### src/rtl/io_defs.sv
// Shared IO-space constants: address prefix, register offsets, status bits, TX state encoding.
package io_defs;

  localparam logic [3:0] IO_PREFIX     = 4'h8;

  localparam logic [7:0] OFF_STATUS    = 8'h00;
  localparam logic [7:0] OFF_RX_DATA   = 8'h04;
  localparam logic [7:0] OFF_TX_DATA   = 8'h08;
  localparam logic [7:0] OFF_CYCLE_CNT = 8'h10;
  localparam logic [7:0] OFF_INSTR_CNT = 8'h14;
  localparam logic [7:0] OFF_CNT_RST   = 8'h18;

  localparam int unsigned ST_TX_READY  = 0;
  localparam int unsigned ST_RX_VALID  = 1;
  localparam int unsigned ST_TX_OVF    = 2;

  localparam int unsigned DATA_W       = 32;
  localparam int unsigned BYTE_W       = 8;

  typedef enum logic {
    TX_IDLE = 1'b0,
    TX_FULL = 1'b1
  } tx_state_e;

  // Decoded IO access for the current cycle
  typedef struct packed {
    logic       rd;
    logic       wr;
    logic [7:0] off;
  } io_req_t;

endpackage

### src/rtl/io_rx_fifo.sv
// Small circular FIFO buffering received UART bytes; full/empty are registered.
module io_rx_fifo #(
  parameter int unsigned DEPTH = 4,
  parameter int unsigned WIDTH = 8
) (
  input  logic             clk,
  input  logic             rst_n,
  input  logic             push_i,
  input  logic             pop_i,
  input  logic [WIDTH-1:0] data_i,
  output logic [WIDTH-1:0] head_o,
  output logic             full_o,
  output logic             empty_o
);

  localparam int unsigned AW = (DEPTH > 1) ? $clog2(DEPTH) : 1;
  localparam int unsigned CW = $clog2(DEPTH) + 1;

  logic [WIDTH-1:0] mem_q [DEPTH];
  logic [AW-1:0]    wr_ptr_q, wr_ptr_d;
  logic [AW-1:0]    rd_ptr_q, rd_ptr_d;
  logic [CW-1:0]    count_q, count_d;
  logic             full_q, empty_q;
  logic             do_push, do_pop;

  // A full FIFO refuses the push even when a pop frees a slot this cycle
  assign do_push = push_i & ~full_q;
  assign do_pop  = pop_i & ~empty_q;

  always_comb begin
    wr_ptr_d = wr_ptr_q;
    rd_ptr_d = rd_ptr_q;
    count_d  = count_q;
    if (do_push) wr_ptr_d = wr_ptr_q + AW'(1);
    if (do_pop)  rd_ptr_d = rd_ptr_q + AW'(1);
    if (do_push && !do_pop)      count_d = count_q + CW'(1);
    else if (do_pop && !do_push) count_d = count_q - CW'(1);
  end

  always_ff @(posedge clk or negedge rst_n) begin
    if (!rst_n) begin
      wr_ptr_q <= '0;
      rd_ptr_q <= '0;
      count_q  <= '0;
      full_q   <= 1'b0;
      empty_q  <= 1'b1;
    end else begin
      wr_ptr_q <= wr_ptr_d;
      rd_ptr_q <= rd_ptr_d;
      count_q  <= count_d;
      full_q   <= (count_d == CW'(DEPTH));
      empty_q  <= (count_d == '0);
    end
  end

  // Storage needs no reset; empty_o guards every read of it
  always_ff @(posedge clk) begin
    if (do_push) mem_q[wr_ptr_q] <= data_i;
  end

  assign head_o  = mem_q[rd_ptr_q];
  assign full_o  = full_q;
  assign empty_o = empty_q;

endmodule

### src/rtl/io_controller.sv
// Memory-mapped IO controller: UART TX holding register, RX FIFO, cycle/instruction counters.
module io_controller #(
  parameter int unsigned RX_DEPTH  = 4,
  parameter logic [3:0]  IO_PREFIX = 4'h8
) (
  input  logic        clk,
  input  logic        rst_n,
  input  logic [31:0] A,
  input  logic [3:0]  io_trans,
  input  logic        io_recv,
  input  logic [31:0] wdata,
  input  logic        instr_retired,
  output logic [31:0] Received,
  output logic [7:0]  uart_tx_data,
  output logic        uart_tx_valid,
  input  logic        uart_tx_ready,
  input  logic [7:0]  uart_rx_data,
  input  logic        uart_rx_valid,
  output logic        uart_rx_ready
);

  import io_defs::*;

  io_req_t           req;
  logic              status_rd, rx_rd, tx_wr, cnt_rst;
  tx_state_e         tx_state_q, tx_state_d;
  logic [BYTE_W-1:0] tx_data_q, tx_data_d;
  logic              tx_valid_q, tx_valid_d;
  logic              tx_ovf_q, tx_ovf_d;
  logic              ovf_set;
  logic [DATA_W-1:0] cycle_q, cycle_d;
  logic [DATA_W-1:0] instr_q, instr_d;
  logic [DATA_W-1:0] received_q, received_d;
  logic [DATA_W-1:0] rdata;
  logic [BYTE_W-1:0] rx_head;
  logic              rx_full, rx_empty, rx_push;
  logic              unused_addr;

  assign unused_addr = ^A[27:8];

  // Strobes outside IO space are dropped entirely
  always_comb begin
    req.rd  = io_recv & (A[31:28] == IO_PREFIX);
    req.wr  = (|io_trans) & (A[31:28] == IO_PREFIX);
    req.off = A[7:0];
  end

  assign status_rd = req.rd & (req.off == OFF_STATUS);
  assign rx_rd     = req.rd & (req.off == OFF_RX_DATA);
  assign tx_wr     = req.wr & (req.off == OFF_TX_DATA);
  assign cnt_rst   = req.wr & (req.off == OFF_CNT_RST);

  // TX holding register FSM and sticky overflow flag
  always_comb begin
    tx_state_d = tx_state_q;
    tx_data_d  = tx_data_q;
    ovf_set    = 1'b0;
    unique case (tx_state_q)
      TX_IDLE: begin
        if (tx_wr) begin
          tx_state_d = TX_FULL;
          tx_data_d  = wdata[BYTE_W-1:0];
        end
      end
      TX_FULL: begin
        if (uart_tx_ready) begin
          if (tx_wr) tx_data_d = wdata[BYTE_W-1:0];
          else       tx_state_d = TX_IDLE;
        end else if (tx_wr) begin
          ovf_set = 1'b1;
        end
      end
    endcase
    tx_valid_d = (tx_state_d == TX_FULL);
    // A new overflow outranks the clear-on-read
    if (ovf_set)        tx_ovf_d = 1'b1;
    else if (status_rd) tx_ovf_d = 1'b0;
    else                tx_ovf_d = tx_ovf_q;
  end

  always_ff @(posedge clk or negedge rst_n) begin
    if (!rst_n) begin
      tx_state_q <= TX_IDLE;
      tx_data_q  <= '0;
      tx_valid_q <= 1'b0;
      tx_ovf_q   <= 1'b0;
    end else begin
      tx_state_q <= tx_state_d;
      tx_data_q  <= tx_data_d;
      tx_valid_q <= tx_valid_d;
      tx_ovf_q   <= tx_ovf_d;
    end
  end

  assign rx_push = uart_rx_valid & ~rx_full;

  io_rx_fifo #(
    .DEPTH (RX_DEPTH),
    .WIDTH (BYTE_W)
  ) u_rx_fifo (
    .clk     (clk),
    .rst_n   (rst_n),
    .push_i  (rx_push),
    .pop_i   (rx_rd),
    .data_i  (uart_rx_data),
    .head_o  (rx_head),
    .full_o  (rx_full),
    .empty_o (rx_empty)
  );

  // Free-running counters; a clear write wins over the increment
  always_comb begin
    cycle_d = cycle_q + DATA_W'(1);
    instr_d = instr_q + DATA_W'(instr_retired);
    if (cnt_rst) begin
      cycle_d = '0;
      instr_d = '0;
    end
  end

  always_ff @(posedge clk or negedge rst_n) begin
    if (!rst_n) begin
      cycle_q <= '0;
      instr_q <= '0;
    end else begin
      cycle_q <= cycle_d;
      instr_q <= instr_d;
    end
  end

  // Read mux; non-IO and unmapped reads return zero
  always_comb begin
    rdata = '0;
    if (req.rd) begin
      unique case (req.off)
        OFF_STATUS: begin
          rdata[ST_TX_READY] = (tx_state_q == TX_IDLE);
          rdata[ST_RX_VALID] = ~rx_empty;
          rdata[ST_TX_OVF]   = tx_ovf_q;
        end
        OFF_RX_DATA:   if (!rx_empty) rdata = DATA_W'(rx_head);
        OFF_CYCLE_CNT: rdata = cycle_q;
        OFF_INSTR_CNT: rdata = instr_q;
        default:       rdata = '0;
      endcase
    end
    received_d = io_recv ? rdata : received_q;
  end

  always_ff @(posedge clk or negedge rst_n) begin
    if (!rst_n) received_q <= '0;
    else        received_q <= received_d;
  end

  assign Received      = received_q;
  assign uart_tx_data  = tx_data_q;
  assign uart_tx_valid = tx_valid_q;
  assign uart_rx_ready = ~rx_full;

endmodule

### config.mk
export PLATFORM = ihp-sg13g2
export DESIGN_NAME = io_controller
export DESIGN_NICKNAME = d
export VERILOG_FILES = /design/src/rtl/io_defs.sv /design/src/rtl/io_rx_fifo.sv /design/src/rtl/io_controller.sv
export SDC_FILE = /design/constraint.sdc
export NUM_CORES = 1
export LEC_CHECK = 0
export BUFFER_PORTS_ARGS = -buffer_cell sg13g2_buf_2
export CAP_MARGIN = 20
export CORE_ASPECT_RATIO = 1.75
export CORE_UTILIZATION = 51
export CTS_CLUSTER_DIAMETER = 100
export DETAILED_ROUTE_END_ITERATION = 8
export PLACE_DENSITY = 0.78
export SLEW_MARGIN = 20
export SYNTH_ARGS = -nofsm -noshare
export SYNTH_HDL_FRONTEND = slang
export SYNTH_HIERARCHICAL = 1
export SYNTH_SLANG_ARGS = --single-unit
### constraint.sdc
create_clock -name clk -period 1.5 [get_ports clk]
set_clock_uncertainty 0.1 [all_clocks]
set_input_delay 0.375 -clock clk [delete_from_list [all_inputs] [get_ports clk]]
set_output_delay 0.375 -clock clk [all_outputs]
set_load 0.05 [all_outputs]
==> impl_metrics.json, run 1 <==
{
  "final_hold_viol_count": 0,
  "layout.nets": 960,
  "cts_max_level": 5,
  "grt_start_max_net_pins": 17,
  "status": "finished with violations",
  "tightest_slew_ps": 302,
  "critical_path_class": "flip-flop to flip-flop",
  "routedWlPerCell_um": 27.7,
  "place.gp.congestion": 0.517,
  "fin_area_um2": 16000,
  "synth_top_cell_by_area": "dfrbpq_1",
  "port_buffers": 79,
  "first_iter_violations": 321,
  "power_frac_clock_pct": 36.7,
  "start_kind": "flip-flop",
  "clock_latency_ps": 370,
  "synth.most_common_cell": "dfrbpq_1",
  "cts_tree": "built",
  "drt-vias-per-instance": 6.31,
  "tap_cells": 0,
  "dr.pass1.iters": 5,
  "grtUsageTotal_pct": 8.98,
  "synth_seq_cells": 147,
  "antenna_found_initial": 0,
  "yosysSeqAreaShare_pct": 57.0,
  "synth.cell_area_um2": 12600,
  "start_util_pct": 52.2,
  "cp_max_fo": 5,
  "ctsLongestPathBuffers": 3,
  "cp.arrival_ps": 1570,
  "area_delta_synth_final_pct": 26.8,
  "power_switching_share_pct": 18.5,
  "layout-drive-gt1-share_pct": 21.5,
  "hold_path.class": "input port to flip-flop",
  "pwr-share-seq_pct": 53.1,
  "die_area_um2": 37500,
  "die_x_um": 154,
  "dp_hpwl_um": 18200,
  "synth_area_per_cell_um2": 19.8,
  "ys.flop_type": "dfrbpq_1",
  "antenna_left": 0,
  "ys_types": 35,
  "drc_errors": 0,
  "cts-buffers-inserted": 49,
  "place_area_um2": 14300,
  "crit_required_ps": 1640,
  "period_needed_ps": 1430,
  "vias": 5611,
  "drv_fanout": 1,
  "die_h_um": 243,
  "synth_commonest_cells": "dfrbpq_1 (147), nor2_1 (69), nand2_1 (53)",
  "period_share_pct": 95.1,
  "grt_pass1_vias": 5671,
  "drt_wl_total_um": 24600,
  "fmax_mhz": 701,
  "relSlewSlack_pct": 88.0,
  "layout.cells.non_filler": 889,
  "grt_pass1_wl_um": 38800,
  "post-route-util_pct": 66.3,
  "core_area_um2": 24200,
  "critPathCaptureType": "flip-flop",
  "yosys_warnings": 4,
  "maxSlewViolCount": 0,
  "setup_violations": 0,
  "p_leak_nw": 642,
  "netlist.area_leader.share_pct": 57.0,
  "drv_cap": 0,
  "rrSetupSlack_ps": 70,
  "path_clk_slew_ps": 30,
  "synthTopCellsByArea": "dfrbpq_1 (57%), mux2_1 (6.0%), xor2_1 (5.2%)",
  "placed_cells": 817,
  "boundaryPins": 124,
  "violations": "fanout limit",
  "cts-root-buf": "buf_8",
  "p_sw_w": 0.00231,
  "fp-row-count": 54,
  "cts.sinks": 147,
  "grt_overflow": 0,
  "power_frac_comb_pct": 10.2,
  "antenna_cells": 0,
  "hold_buffers": 0,
  "postSynthCellCount": 639,
  "p_per_area_nw_per_um2": 778,
  "peakVddDrop_mv": 14.2,
  "p_int_w": 0.0102
}
registers in the layout, indices dropped and copies added, names as in the netlist, 2 cells and up:
signal / flops
u_rx_fifo/wr_ptr_q: 2
uart_tx_data: 8
u_rx_fifo/rd_ptr_q: 2
u_rx_fifo/mem_q: 32
cycle_q: 32
Received: 32
u_rx_fifo/count_q: 3
instr_q: 32
layout by cell type, fill, tap and decap left out:
cell type  count
dfrbpq_1     145
buf_2         93
buf_1         78
nor2_1        69
nand2_1       52
buf_8         47
xor2_1        45
o21ai_1       42
mux2_1        42
a22oi_1       39
nand4_1       32
tiehi         32
inv_1         27
xnor2_1       22
nand3_1       21
buf_16        16
buf_4         11
and2_1         9
mux4_1         8
nor2_2         7
nor4_2         5
and3_1         4
nor3_1         4
nor2b_1        4
and4_1         4
a21oi_1        4
nor3_2         4
or2_1          4
nand2_2        3
or3_1          3
nand2b_1       3
nor4_1         2
a21o_1         2
dfrbpq_2       2
or4_1          1
and2_2         1
nor2b_2        1
nand2b_2       1
final cells by class:
class	count	area, um2
Tie cell	32	232
Multi-Input combinational cell	438	5050
Clock inverter	13	70.8
Timing Repair Buffer	196	1900
Inverter	14	76.2
Fill cell	1082	8170
Sequential cell	147	7200
Clock buffer	49	1500
power by group through the flow:
stage               logic [W]  registers (W)  clock network [W]
floorplan            0.000899        0.00653                  0
global placement      0.00117        0.00661                  0
detailed placement    0.00124        0.00666                  0
CTS                   0.00126        0.00662            0.00460
global route          0.00138        0.00668            0.00480
finish                0.00127        0.00663            0.00458
critical path: stages, from the launching register on:
cell      delay [ps]
dfrbpq_1         230
nand4_1          170
nor4_2           270
buf_2            170
nand4_1          150
xor2_1           140
nor2_1            70
repair_timing:
action,in CTS,in global routing
hold endpoints to repair,0,0
endpoints found under the setup margin,3,19
cloned,0,0
pin swaps,3,7
setup buffers,1,9
resized for setup,0,8
cell families after synthesis:
family,after synthesis,synth area share [%]
and+or+nand+nor,234,16.7
DFF,147,57.0
AOI/OAI and AO/OA,87,6.85
xor gates and xnor gates,67,7.69
buffers and inverters,53,3.33
muxes,50,8.44
other,1,0.0574
worst paths after layout:
path,startpoint,end,cells after the start
setup / recovery,cycle_q[17],cycle_q[25],6
hold / removal,wdata[7],uart_tx_data[7],2
setup reg to reg,cycle_q[17],cycle_q[25],6
hold reg to reg,Received[19],Received[19],2
max in group asynchronous,rst_n,Received[7],3
min in group asynchronous,rst_n,Received[29],2
metal layers:
metal / vias up / global-route usage, % / routed length (um)
Metal1: 2825 / - / -
Metal2: 2602 / 25.1 / 14100
Metal5: - / 0 / 36
Metal3: 179 / 12.3 / 9610
Metal4: 5 / 0.0733 / 861
stage by stage:
step	hold WS, ps	power [W]	worst slack [ps]	TNS (ps)
global placement	177	0.00778	-35.6	-641
finish	103	0.0125	73.3	0
global route	62.7	0.0129	-14.8	-27.5
CTS	82.1	0.0125	0.0613	0
floorplan	170	0.00743	1.07	0
detailed placement	180	0.00790	-116	-3040
Power figures use the tool's default switching activity.
==> run 2: changes to the inputs <==
- ABC_AREA: not set -> 1
==> run 2 against run 1 <==
  * The run ends with fanout limit, setup timing unresolved
  * Cell area is 11% higher
  * Wire length is 39% higher
  * Via count is 34% higher
  * Largest power group unchanged
==> impl_metrics.json, run 2 <==
{
  "status": "finished with violations",
  "violations": "fanout limit, setup timing",
  "cts-root-buf": "buf_8",
  "crit_top_cell": "nor2b_2",
  "rrSetupSlack_ps": -1190,
  "tap_cells": 0,
  "worst_r2r_endpoint": "instr_q[25]",
  "die_area_um2": 37400,
  "period_needed_ps": 2690,
  "holdPathStages": 2,
  "drv_fanout": 1,
  "hold_path.class": "input port to flip-flop",
  "grtUsageTotal_pct": 12.2,
  "cts_tree": "built",
  "grt_overflow": 0,
  "drc_errors": 0,
  "synth-compound-area-share_pct": 10.5,
  "synth_xor_area_share_pct": 0.576,
  "port_buffers": 79,
  "grt_pass1_wl_um": 51100,
  "antenna_cells": 0,
  "core_area_um2": 24100,
  "die_x_um": 154,
  "fin_ws_ps": -1190,
  "pre_cts_slack_ps": -951,
  "synth.cell_area_um2": 12600,
  "max_stage_delay_ps": 210,
  "ys_types": 32,
  "start_util_pct": 52.3,
  "final_cell_mix": "buf_1 (211), dfrbpq_1 (145), buf_2 (126), nand2_1 (118), inv_1 (82)",
  "final_hold_viol_count": 0,
  "ys.flop_type": "dfrbpq_1",
  "path_clk_slew_ps": 30,
  "tns_ps": -37860,
  "metal2_usage_pct": 35.3,
  "area_delta_synth_final_pct": 41.9,
  "synth_top_cell_by_area": "dfrbpq_1",
  "vias": 7496,
  "synth.most_common_cell": "dfrbpq_1",
  "yosysSeqAreaShare_pct": 57.2,
  "synth_seq_cells": 147,
  "grt_start_max_net_pins": 17,
  "dp_hpwl_um": 19900,
  "drt-vias-per-instance": 6.20,
  "fin_area_um2": 17900,
  "cp.arrival_ps": 2810,
  "cts.sinks": 147,
  "grt_pass1_vias": 7238,
  "ctsLongestPathBuffers": 3,
  "p_per_area_nw_per_um2": 695,
  "clock_latency_ps": 380,
  "drt_wl_total_um": 34200,
  "start_kind": "flip-flop",
  "antenna_left": 0,
  "slowest_stage": "dfrbpq_1",
  "maxSlewViolCount": 0,
  "drv_cap": 0,
  "rsz0062_at_grt": "true",
  "cts_max_level": 5,
  "top_usage_layer": "Metal2",
  "netlist.area_leader.share_pct": 57.2,
  "place_area_um2": 15100,
  "layout.nets": 1280,
  "synthMuxAreaShare_pct": 1.15,
  "fp-row-count": 54,
  "antenna_found_initial": 0,
  "routedWlPerCell_um": 28.3,
  "layout-drive-gt1-share_pct": 26.2,
  "synth_comb_area_leader": "simple AND/OR/NAND/NOR gates",
  "dr.pass1.iters": 5,
  "synth_area_per_cell_um2": 16.2,
  "setup_violations": 52,
  "crit_required_ps": 1620,
  "relSlewSlack_pct": 88.7,
  "period_share_pct": 179,
  "p_leak_nw": 553,
  "placed_cells": 1051,
  "boundaryPins": 124,
  "grt_util_metal3_pct": 12.9,
  "rr_worst_depth": 22,
  "fmax_mhz": 372,
  "final_common_cell": "buf_1",
  "cp_max_fo": 3,
  "yosys_warnings": 4,
  "use_metal4_pct": 4.17,
  "layout.cells.non_filler": 1209,
  "first_iter_violations": 691,
  "hold_buffers": 0,
  "synth-simple-area-share_pct": 23.8,
  "cts-buffers-inserted": 49,
  "power_w": 0.0124,
  "peakVddDrop_mv": 9.30,
  "path_cells": "nor2b_2 > nand2_2 > nor2b_2 > nand3_1 > buf_4 > nor2b_2 > buf_2 > nand2_2 > nor2b_2 > nand3_1 > nor2_2 > nand2_2 > nor2b_2 > nand3_1 > nor3_2 > nand4_1 > buf_2 > nor3_2 > buf_2 > buf_2 > o21ai_1 > nor2_1",
  "synthTopCellsByArea": "dfrbpq_1 (57%), nand2_1 (7.7%), nor2_1 (5.1%)",
  "synth_commonest_cells": "dfrbpq_1 (147), nand2_1 (133), nor2_1 (88)",
  "critPathCaptureType": "flip-flop",
  "critical_path_class": "flip-flop to flip-flop",
  "r2r_start": "instr_q[1]",
  "postSynthCellCount": 776,
  "place.gp.congestion": 0.483,
  "die_h_um": 243,
  "hold_end": "uart_tx_data[3]",
  "tightest_slew_ps": 283,
  "min_from": "wdata[3]"
}
==> run 2: changes by cell type after synthesis, sizes merged, moves of 17 or more <==
cell / previous run / this run
o21ai: 42 / 67
xor2: 45 / 1
xnor2: 22 / 4
nand2: 55 / 142
nor3: 8 / 64
inv: 14 / 89
mux2: 42 / 8
a21oi: 4 / 26
nand4: 32 / 15
==> run 2: metrics by stage <==
stage               util [%]  hold slack, ps
floorplan                  -             155
global placement        62.6             177
detailed placement      62.7             181
CTS                     73.0            80.6
global route            74.1            43.6
finish                  74.1            94.2
==> run 2: logic make-up (layout without fill, tap and decap cells) <==
family                    after synthesis  after routing
AOI/OAI and AO/OA                     136            136
xor gates and xnor gates                5              5
buffers and inverters                 120            522
DFF                                   147            147
muxes                                   8              8
other                                   1             32
and+or+nand+nor                       359            359
==> run 2: area by class of cell <==
type	instances	area (um2)
clock buffer	49	1500
clock inverter	13	70.8
fill	963	6240
inverter	89	528
multi-input combinational	508	4860
sequential	147	7200
tie	32	232
timing repair buffer	371	3470
==> run 2: how the worst max path moves through the flow <==
stage	from	end	depth (start not counted)
finish	instr_q[1]	instr_q[25]	22
global route	instr_q[0]	instr_q[28]	24
CTS	cycle_q[1]	cycle_q[31]	16
detailed placement	instr_retired	instr_q[29]	20
global placement	instr_retired	instr_q[28]	21
floorplan	instr_retired	instr_q[30]	20
==> run 2: critical path, delay by kind of cell (launching register included) <==
| kind | cells | cell delay (ps) |
|---|---|---|
| DFF | 1 | 210 |
| AOI/OAI and AO/OA | 1 | 80 |
| buffers and inverters | 5 | 540 |
| and+or+nand+nor | 16 | 1600 |
==> run 2: what timing repair did <==
item,CTS,global route
gates resized for setup,32,79
hold endpoints to repair,0,0
setup buffers,124,33
setup endpoints to repair,35,58
pin swaps,16,19
==> run 2: metal layers <==
metal	up-vias	routed length [um]
Metal4	2	5330
Metal2	3368	18500
Metal1	3534	-
Metal5	-	8
Metal3	592	10400
==> run 2: power by group <==
part           internal (W)  total [W]  switching [W]
sequential          0.00616    0.00644       0.000283
combinational      0.000574    0.00131       0.000741
clock               0.00319    0.00465        0.00147
total               0.00992     0.0124        0.00249
==> run 3: changes to the inputs <==
- ABC_CLOCK_PERIOD_IN_PS: not set -> 1500
- TNS_END_PERCENT: not set -> 50
==> run 3 against run 2 <==
  * The run still ends with fanout limit, setup timing unresolved
  * Non-clock buffer count shrank 66
  * Power decreased by 0.94%
  * Core utilization shrank 2.3 points
  * Highest routed layer unchanged
==> impl_metrics.json, run 3 (synthesis results as in run 2) <==
{
  "status": "finished with violations",
  "violations": "fanout limit, setup timing",
  "antenna_left": 0,
  "hold_end": "Received[1]",
  "multi_input_area_um2": 4790,
  "setup_violations": 42,
  "seq_area_um2": 7210,
  "area_delta_synth_final_pct": 37.5,
  "tap_cells": 0,
  "p_int_w": 0.00989,
  "start_kind": "flip-flop",
  "r2r_start": "instr_q[0]",
  "cts-buffers-inserted": 49,
  "cp_max_fo": 3,
  "power_w": 0.0123,
  "port_buffers": 79,
  "layout.nets": 1214,
  "period_needed_ps": 2460,
  "relSlewSlack_pct": 90.8,
  "first_iter_violations": 636,
  "grt_pass1_vias": 6706,
  "grt_pass1_wl_um": 45300,
  "grtUsageTotal_pct": 10.7,
  "pre_cts_slack_ps": -920,
  "grt_start_max_net_pins": 17,
  "crit_required_ps": 1650,
  "start_util_pct": 52.3,
  "drt_wl_total_um": 29700,
  "cp.arrival_ps": 2610,
  "power_frac_comb_pct": 10.0,
  "path_clk_slew_ps": 30,
  "vias": 6960,
  "drc_errors": 0,
  "rr_worst_depth": 20,
  "clock_latency_ps": 370,
  "die_h_um": 243,
  "crit_top_cell": "nor2b_2",
  "grt_overflow": 0,
  "hold_buffers": 0,
  "cts_tree": "built",
  "p_sw_w": 0.00240,
  "cts_max_level": 5,
  "slowest_stage": "dfrbpq_2",
  "cts.sinks": 147,
  "place.gp.congestion": 0.477,
  "peakVddDrop_mv": 10.6,
  "drv_cap": 0,
  "antenna_cells": 0,
  "period_share_pct": 164,
  "cts-root-buf": "buf_8",
  "final_common_cell": "buf_1",
  "rsz0062_at_grt": "true",
  "p_per_area_nw_per_um2": 710,
  "fin_ws_ps": -960,
  "p_leak_nw": 567,
  "boundaryPins": 124,
  "core_area_um2": 24100,
  "power_frac_clock_pct": 37.7,
  "min_from": "io_recv",
  "holdPathStages": 2,
  "layout-drive-gt1-share_pct": 25.5,
  "routedWlPerCell_um": 26.0,
  "critical_path_class": "flip-flop to flip-flop",
  "pwr-share-seq_pct": 52.3,
  "final_cell_mix": "buf_1 (159), dfrbpq_1 (142), nand2_1 (122), buf_2 (109), inv_1 (85)",
  "drt-vias-per-instance": 6.09,
  "maxSlewViolCount": 0,
  "antenna_found_initial": 0,
  "fmax_mhz": 407,
  "drv_fanout": 1,
  "worst_r2r_endpoint": "instr_q[28]",
  "dr.pass1.iters": 5,
  "rrSetupSlack_ps": -960,
  "die_area_um2": 37400,
  "ctsLongestPathBuffers": 3,
  "path_cells": "nand2_2 > nor2b_2 > nand2_2 > nor2b_2 > nand3_1 > nor2b_2 > nand2_2 > nor2b_2 > nand3_1 > nor2_2 > nand2_2 > nor2b_2 > nand3_1 > nor3_2 > nand4_1 > nor3_2 > buf_2 > nand4_1 > nand2_1 > nor2_1",
  "power_switching_share_pct": 19.5,
  "die_x_um": 154,
  "max_stage_delay_ps": 190,
  "tightest_slew_ps": 231,
  "final_hold_viol_count": 0,
  "fillers": 1069,
  "hold_path.class": "input port to flip-flop",
  "fp-row-count": 54,
  "critPathCaptureType": "flip-flop",
  "dp_hpwl_um": 19300
}
[run 3: cell count changes in the layout (fill, tap and decap cells not counted), sizes merged]
cell,change
buf,-66
[run 3: through the flow]
stage | setup TNS, ps | hold slack (ps) | util, % | instance area, um2 | std cells
after global placement | -21940 | 177 | 62.5 | 15100 | 1046
after detailed placement | -25240 | 181 | 62.5 | 15100 | 1046
after CTS | -19480 | 63.2 | 71.1 | 17100 | 1168
after global routing | -27060 | 76.7 | 71.8 | 17300 | 1143
after floorplan | -16820 | 155 | - | 12800 | 807
final | -22150 | 85.6 | 71.8 | 17300 | 1143
[run 3: cell type report]
type	instances	area share (%)
multi-input combinational	508	27.6
clock inverter	13	0.409
clock buffer	49	8.69
tie	32	1.34
sequential	147	41.7
timing repair buffer	305	17.1
inverter	89	3.14
[run 3: power by group through the flow]
stage               Combinational, W  Sequential (W)  Clock [W]
finish                       0.00123         0.00643    0.00464
global route                 0.00138         0.00648    0.00485
CTS                          0.00120         0.00642    0.00460
global placement             0.00110         0.00644          0
floorplan                   0.000792         0.00639          0
detailed placement           0.00115         0.00645          0
[run 3: what timing repair did]
item | CTS | global route
pin swaps | 6 | 12
setup buffers | 61 | 22
endpoints found under the setup margin | 36 | 53
gates resized for setup | 25 | 68
[run 3: how the worst max path moves through the flow]
| stage | start | to | cells past startpoint |
|---|---|---|---|
| global placement | instr_retired | instr_q[26] | 21 |
| global route | instr_q[0] | instr_q[28] | 20 |
| detailed placement | instr_retired | instr_q[29] | 20 |
| finish | instr_q[0] | instr_q[28] | 20 |
| floorplan | instr_retired | instr_q[30] | 20 |
| CTS | cycle_q[1] | cycle_q[31] | 16 |
[run 3: routing by layer]
layer	track usage [%]	routed length, um	up-vias
Metal5	0	48	-
Metal4	1.46	2950	6
Metal3	11.9	9120	397
Metal2	32.1	17600	3170
Metal1	-	-	3387
[run 3: worst max-delay path, delay by kind of cell, from the launching register on]
family,cells,cell delay [ps]
and+or+nand+nor,19,1920
DFF,1,190
buffers and inverters,1,120
